## src/rtl/slow_clk_pkg.sv

```systemverilog
// Shared types and defaults for the slow-clock monitor.
package slow_clk_pkg;

   typedef enum logic [1:0] {
      ACQUIRE = 2'd0,
      MEASURE = 2'd1,
      LOCKED  = 2'd2
   } mon_state_t;

   localparam int SLOW_CLK_PERIOD_DEFAULT = 15362;
   localparam int SLOW_CLK_TOL_DEFAULT    = 16;
   localparam int SLOW_CLK_LOCK_DEFAULT   = 4;

   // Inclusive window test used to classify a measured period.
   function automatic logic in_window(input logic [31:0] v,
                                      input logic [31:0] lo,
                                      input logic [31:0] hi);
      return (v >= lo) && (v <= hi);
   endfunction

endpackage

```

## src/rtl/sync_rise_detect.sv

```systemverilog
// Two-flop synchronizer followed by an edge register. Every flop resets
// to 1 so an input that is already high at reset never produces a rise.
module sync_rise_detect (
   input  logic clk,
   input  logic rst_n,
   input  logic async_in,
   output logic rise
);

   logic s1;
   logic s2;
   logic s3;

   // Synchronizer chain plus the previous-value register for edge detect.
   always_ff @(posedge clk or negedge rst_n) begin
      if (!rst_n) begin
         s1 <= 1'b1;
         s2 <= 1'b1;
         s3 <= 1'b1;
      end else begin
         s1 <= async_in;
         s2 <= s1;
         s3 <= s2;
      end
   end

   assign rise = s2 & ~s3;

endmodule

```

## src/rtl/slow_clk_monitor.sv

```systemverilog
// Slow-clock monitor: synchronizes slow_clk_in, pulses tick on each rising
// edge, measures the tick spacing in clk cycles and tracks lock.
// Build option: SLOW_CLK_MON_STICKY_FAULT_EN makes fault sticky (cleared by
// clr_fault); without it fault is a one-cycle pulse and clr_fault is unused.
//
// state   | meaning
// --------+-----------------------------------------------------------
// ACQUIRE | no reference edge yet; first tick starts measurement
// MEASURE | counting consecutive good periods toward LOCK_COUNT
// LOCKED  | LOCK_COUNT good periods seen; any bad period drops lock
module slow_clk_monitor
   import slow_clk_pkg::*;
#(
   parameter int EXPECTED_PERIOD = SLOW_CLK_PERIOD_DEFAULT,
   parameter int TOLERANCE       = SLOW_CLK_TOL_DEFAULT,
   parameter int LOCK_COUNT      = SLOW_CLK_LOCK_DEFAULT,
   parameter int CNT_W           = 16
) (
   input  logic             clk,
   input  logic             rst_n,
   input  logic             slow_clk_in,
   input  logic             clr_fault,
   output logic             tick,
   output logic [CNT_W-1:0] period,
   output logic             period_valid,
   output logic             locked,
   output logic             fault
);

   localparam int unsigned     LO_I = EXPECTED_PERIOD - TOLERANCE;
   localparam int unsigned     HI_I = EXPECTED_PERIOD + TOLERANCE;
   localparam logic [CNT_W-1:0] HI  = CNT_W'(HI_I);
   localparam logic [3:0]      LOCK_LAST = 4'(LOCK_COUNT - 1);

   mon_state_t       state;
   logic [3:0]       good_cnt;
   logic [CNT_W-1:0] cnt;
   logic             rise;
   logic             good_per;
   logic             timeout;
   logic             fault_ev;

   sync_rise_detect u_sync (
      .clk      (clk),
      .rst_n    (rst_n),
      .async_in (slow_clk_in),
      .rise     (rise)
   );

   // Period counter: restarts at 1 on each edge, saturates when idle.
   always_ff @(posedge clk or negedge rst_n) begin
      if (!rst_n) begin
         cnt <= '0;
      end else if (rise) begin
         cnt <= CNT_W'(1);
      end else if (cnt != '1) begin
         cnt <= cnt + CNT_W'(1);
      end
   end

   // Period classification and fault events; a tick beats a timeout.
   always_comb begin
      good_per = in_window(32'(cnt), LO_I, HI_I);
      timeout  = (state != ACQUIRE) && !rise && (cnt >= HI);
      fault_ev = timeout || (rise && (state != ACQUIRE) && !good_per);
   end

   // Lock FSM with registered tick, period and lock outputs.
   always_ff @(posedge clk or negedge rst_n) begin
      if (!rst_n) begin
         state        <= ACQUIRE;
         good_cnt     <= '0;
         tick         <= 1'b0;
         period       <= '0;
         period_valid <= 1'b0;
         locked       <= 1'b0;
      end else begin
         tick         <= rise;
         period_valid <= 1'b0;
         case (state)
            ACQUIRE: begin
               if (rise) begin
                  state    <= MEASURE;
                  good_cnt <= '0;
               end
            end
            MEASURE: begin
               if (rise) begin
                  period       <= cnt;
                  period_valid <= 1'b1;
                  if (good_per) begin
                     if (good_cnt == LOCK_LAST) begin
                        state  <= LOCKED;
                        locked <= 1'b1;
                     end
                     good_cnt <= good_cnt + 4'd1;
                  end else begin
                     good_cnt <= '0;
                  end
               end else if (timeout) begin
                  state    <= ACQUIRE;
                  good_cnt <= '0;
                  locked   <= 1'b0;
               end
            end
            LOCKED: begin
               if (rise) begin
                  period       <= cnt;
                  period_valid <= 1'b1;
                  if (!good_per) begin
                     state    <= MEASURE;
                     good_cnt <= '0;
                     locked   <= 1'b0;
                  end
               end else if (timeout) begin
                  state    <= ACQUIRE;
                  good_cnt <= '0;
                  locked   <= 1'b0;
               end
            end
            default: begin
               state    <= ACQUIRE;
               good_cnt <= '0;
               locked   <= 1'b0;
            end
         endcase
      end
   end

`ifdef SLOW_CLK_MON_STICKY_FAULT_EN
   // Sticky fault: a new event wins over a concurrent clear.
   always_ff @(posedge clk or negedge rst_n) begin
      if (!rst_n) begin
         fault <= 1'b0;
      end else if (fault_ev) begin
         fault <= 1'b1;
      end else if (clr_fault) begin
         fault <= 1'b0;
      end
   end
`else
   logic unused_clr_fault;
   assign unused_clr_fault = clr_fault;

   // Pulsed fault: one cycle per event.
   always_ff @(posedge clk or negedge rst_n) begin
      if (!rst_n) begin
         fault <= 1'b0;
      end else begin
         fault <= fault_ev;
      end
   end
`endif

endmodule
```

## config.mk

```make
export PLATFORM = ihp-sg13g2
export DESIGN_NAME = slow_clk_monitor
export DESIGN_NICKNAME = d
export VERILOG_FILES = /design/src/rtl/slow_clk_pkg.sv /design/src/rtl/sync_rise_detect.sv /design/src/rtl/slow_clk_monitor.sv
export SDC_FILE = /design/constraint.sdc
export NUM_CORES = 1
export LEC_CHECK = 0
export ABC_CLOCK_PERIOD_IN_PS = 1200
export BUFFER_PORTS_ARGS = -buffer_cell sg13g2_buf_1
export CAP_MARGIN = 20
export CORE_ASPECT_RATIO = 1.2
export CORE_MARGIN = 30
export CORE_UTILIZATION = 52
export DETAILED_ROUTE_END_ITERATION = 8
export HOLD_SLACK_MARGIN = 0.15
export PLACE_DENSITY_LB_ADDON = 0.12
export SLEW_MARGIN = 40
export SYNTH_ARGS = -nofsm -noshare
export SYNTH_HDL_FRONTEND = slang
export SYNTH_SLANG_ARGS = --single-unit
```

## constraint.sdc

```tcl
create_clock -name clk -period 1.2 [get_ports clk]
set_input_delay 0.12 -clock clk [delete_from_list [all_inputs] [get_ports clk]]
set_output_delay 0.12 -clock clk [all_outputs]
set_load 0.05 [all_outputs]
```

==> flow_metrics.env <==
export IMPL_clk_pin_slew_ns=0.04
export IMPL_regToRegSetupSlack_ns=-0.04
export IMPL_p_seq_frac=0.677
export IMPL_netlist_instances=202
export IMPL_postSynthAreaPerCell_um2=18.8
export IMPL_yosysUniqueCellTypes=29
export IMPL_area_growth_pct=23.9
export IMPL_fin_nets=297
export IMPL_cts_root_buf="buf_4"
export IMPL_irDropWorstVdd_uv=5600
export IMPL_crit_arrival_ns=1.33
export IMPL_synthTopCellsByArea="dfrbpq_1, mux2_1, o21ai_1"
export IMPL_whs_ns=0.192
export IMPL_combPwrFrac=0.131
export IMPL_synth_largest_area_cell="dfrbpq_1"
export IMPL_max_cap_violations=0
export IMPL_viasPerCell=5.95
export IMPL_ys_seq_area_frac=0.580
export IMPL_worstPathCellList="nand4_1 > nor4_2 > nand3_1 > a21oi_2 > a221oi_1 > buf_2 > o21ai_1"
export IMPL_portBuffers=22
export IMPL_antenna_cells=0
export IMPL_internal_power_mw=2.66
export IMPL_worst_setup_path_end_kind="flop"
export IMPL_clockPowerShare=0.192
export IMPL_cts_tree="done"
export IMPL_crit_fanout=4
export IMPL_startpoint_type="flop"
export IMPL_grt_max_degree=9
export IMPL_power_switching_mw=0.619
export IMPL_timing_rr_end="good_cnt[1]"
export IMPL_remaining_drc_errors=0
export IMPL_run_status="complete, but fails checks"
export IMPL_die_x_um=138
export IMPL_worstRegToRegCells=7
export IMPL_skew_ns=0.00533
export IMPL_finalHoldViolCount=0
export IMPL_grt_pass1_vias=1773
export IMPL_yosys_area_top_type_share=0.580
export IMPL_core_area_um2=7050
export IMPL_drt_initial_drc_count=102
export IMPL_required_ns=1.29
export IMPL_die_h_um=154
export IMPL_cts_buffers=9
export IMPL_syn_nets=206
export IMPL_syn_cell_area_um2=3800
export IMPL_clock_latency_ns=0.23
export IMPL_final_util=0.668
export IMPL_path_buf_inv=1
export IMPL_gr_total_overflow=0
export IMPL_p_leak_nw=174
export IMPL_dp_hpwl_um=5430
export IMPL_drv_slew=0
export IMPL_fin_crit_ns=1.24
export IMPL_cts_buffer_depth=2
export IMPL_fmax_mhz=808
export IMPL_p_per_area_nw_per_um2=696
export IMPL_setup_violations_final=6
export IMPL_fin_ws_ns=-0.0375
export IMPL_dr_pass1_iters=4
export IMPL_yosysWarningCount=1
export IMPL_fin_crit_sh=1.03
export IMPL_min_path_type="input port to async pin"
export IMPL_violations="setup timing"
export IMPL_ios=24
export IMPL_grt_usage=0.0449
export IMPL_vias=1767
export IMPL_wl_per_cell_um=23.0
export IMPL_grt_pass1_wl_um=10800
export IMPL_worst_path_max_delay_cell="dfrbpq_2"
export IMPL_totalPowerFinal_mw=3.28
export IMPL_rows=24
export IMPL_max_stage_delay_ns=0.20
export IMPL_slew_headroom=0.907
export IMPL_globalplace_congestion=0.500
export IMPL_h_tree_depth=3
export IMPL_start_util=0.539
export IMPL_synth_seq_cells=45
export IMPL_drive_above_1_share=0.165
export IMPL_drv_fanout=0
export IMPL_rsz0062_at_grt="yes"
export IMPL_antenna_found_initial=0
export IMPL_ant_nets=0
export IMPL_dieArea_um2=21200
export IMPL_n_tap_cell=0
export IMPL_cp_top_family="simple AND/OR/NAND/NOR gates"
export IMPL_criticalPathCategory="flop to flop"
export IMPL_cts_sinks=45
export IMPL_r2r_start="cnt[10]"
export IMPL_drt_wl_total_um=6830
export IMPL_switching_share=0.189
export IMPL_max_slew_worst_pin_slew_ns=0.233
power by group through the flow:
stage	logic, mW	clock network, mW	registers, mW
floorplan	0.139	0	2.37
global placement	0.410	0	2.24
detailed placement	0.422	0	2.25
CTS	0.433	0.648	2.22
global route	0.463	0.698	2.23
finish	0.429	0.631	2.22
kinds of logic after synthesis:
| kind of cell | share of synthesized area |
|---|---|
| buf+inv | 0.0272 |
| flops | 0.580 |
| xor+xnor | 0.0420 |
| mux | 0.0673 |
| compound gates | 0.0840 |
| simple gates | 0.200 |
synth_stat cells (all sizes together):
library cell,count
dfrbpq,45
nor2,21
o21ai,17
mux2,14
nand2,13
inv,12
a21oi,10
nand3,9
nor3,8
nand4,6
xor2,6
buf,5
xnor2,5
and2,4
nand2b,4
or2,4
a221oi,3
and3,3
nor4,3
a21o,2
and4,2
nor2b,2
or3,2
nand3b,1
or4,1
through the flow:
stage               area, µm²  setup slack [ns]  setup TNS, ns  instances
floorplan                3830           -0.0178        -0.0178        202
global placement         4430          -0.00578       -0.00578        278
detailed placement       4430           -0.0535         -0.336        278
CTS                      4680           -0.0264        -0.0595        296
global route             4710            -0.117          -1.75        297
finish                   4710           -0.0375        -0.0772        297
worst max-delay path by stage:
stage / cells past startpoint / end / slack (ns) / start
2_1_floorplan: 7 / cnt[5] / -0.02 / cnt[3]
3_3_place_gp: 7 / cnt[5] / -0.006 / cnt[0]
3_5_place_dp: 7 / good_cnt[2] / -0.05 / cnt[14]
4_1_cts: 7 / good_cnt[1] / -0.03 / cnt[11]
5_1_grt: 7 / cnt[5] / -0.12 / cnt[3]
6_report: 7 / good_cnt[1] / -0.04 / cnt[10]
registers in the layout, summed over array words and instances, names as in the netlist:
| register | flops |
|---|---|
| cnt | 16 |
| fault | 1 |
| good_cnt | 4 |
| locked | 1 |
| period | 16 |
| period_valid | 1 |
| state | 2 |
| tick | 1 |
| u_sync.s1 | 1 |
| u_sync.s2 | 1 |
| u_sync.s3 | 1 |
layout make-up:
| class | count | area (µm²) |
|---|---|---|
| fill | 335 | 2340 |
| inverter | 12 | 65.3 |
| clock inverter | 3 | 16.3 |
| multi-input combinational | 140 | 1550 |
| sequential | 45 | 2220 |
| timing repair buffer | 85 | 704 |
| clock buffer | 12 | 152 |
metal layers:
metal | up-vias | GRT usage | share of wire | wire [µm]
Metal5 | - | 0 | 0 | 0
Metal4 | 0 | 0.000639 | 0.036 | 249
Metal3 | 60 | 0.0641 | 0.37 | 2560
Metal2 | 777 | 0.122 | 0.59 | 4020
Metal1 | 930 | - | - | -
placed cells by master, fill, tap and decap left out:
| cell type | synthesis | routed |
|---|---|---|
| a21o_1 | 2 | 2 |
| a21oi_1 | 9 | 7 |
| a21oi_2 | 1 | 3 |
| a221oi_1 | 3 | 3 |
| and2_1 | 4 | 4 |
| and3_1 | 3 | 3 |
| and4_1 | 2 | 2 |
| buf_1 | 4 | 68 |
| buf_2 | 1 | 16 |
| buf_4 | 0 | 9 |
| buf_8 | 0 | 3 |
| dfrbpq_1 | 45 | 38 |
| dfrbpq_2 | 0 | 7 |
| dlygate4sd3_1 | 0 | 1 |
| inv_1 | 12 | 15 |
| mux2_1 | 13 | 13 |
| mux2_2 | 1 | 1 |
| nand2_1 | 13 | 11 |
| nand2_2 | 0 | 2 |
| nand2b_1 | 4 | 4 |
| nand3_1 | 9 | 9 |
| nand3b_1 | 1 | 1 |
| nand4_1 | 6 | 6 |
| nor2_1 | 21 | 19 |
| nor2_2 | 0 | 2 |
| nor2b_1 | 2 | 2 |
| nor3_1 | 8 | 6 |
| nor3_2 | 0 | 2 |
| nor4_2 | 1 | 3 |
| o21ai_1 | 17 | 17 |
| or2_1 | 4 | 4 |
| or3_1 | 2 | 2 |
| or4_2 | 1 | 1 |
| xnor2_1 | 5 | 5 |
| xor2_1 | 6 | 6 |
timing repair:
| item | 4_1_cts | 5_1_grt |
|---|---|---|
| resized for setup | 10 | 6 |
| hold endpoints to repair | 1 | 0 |
| hold buffers | 1 | 0 |
| setup endpoints to repair | 17 | 34 |
| setup buffers | 2 | 2 |
| pin swaps | 9 | 8 |
No activity file was read; power rests on OpenSTA's default activity.
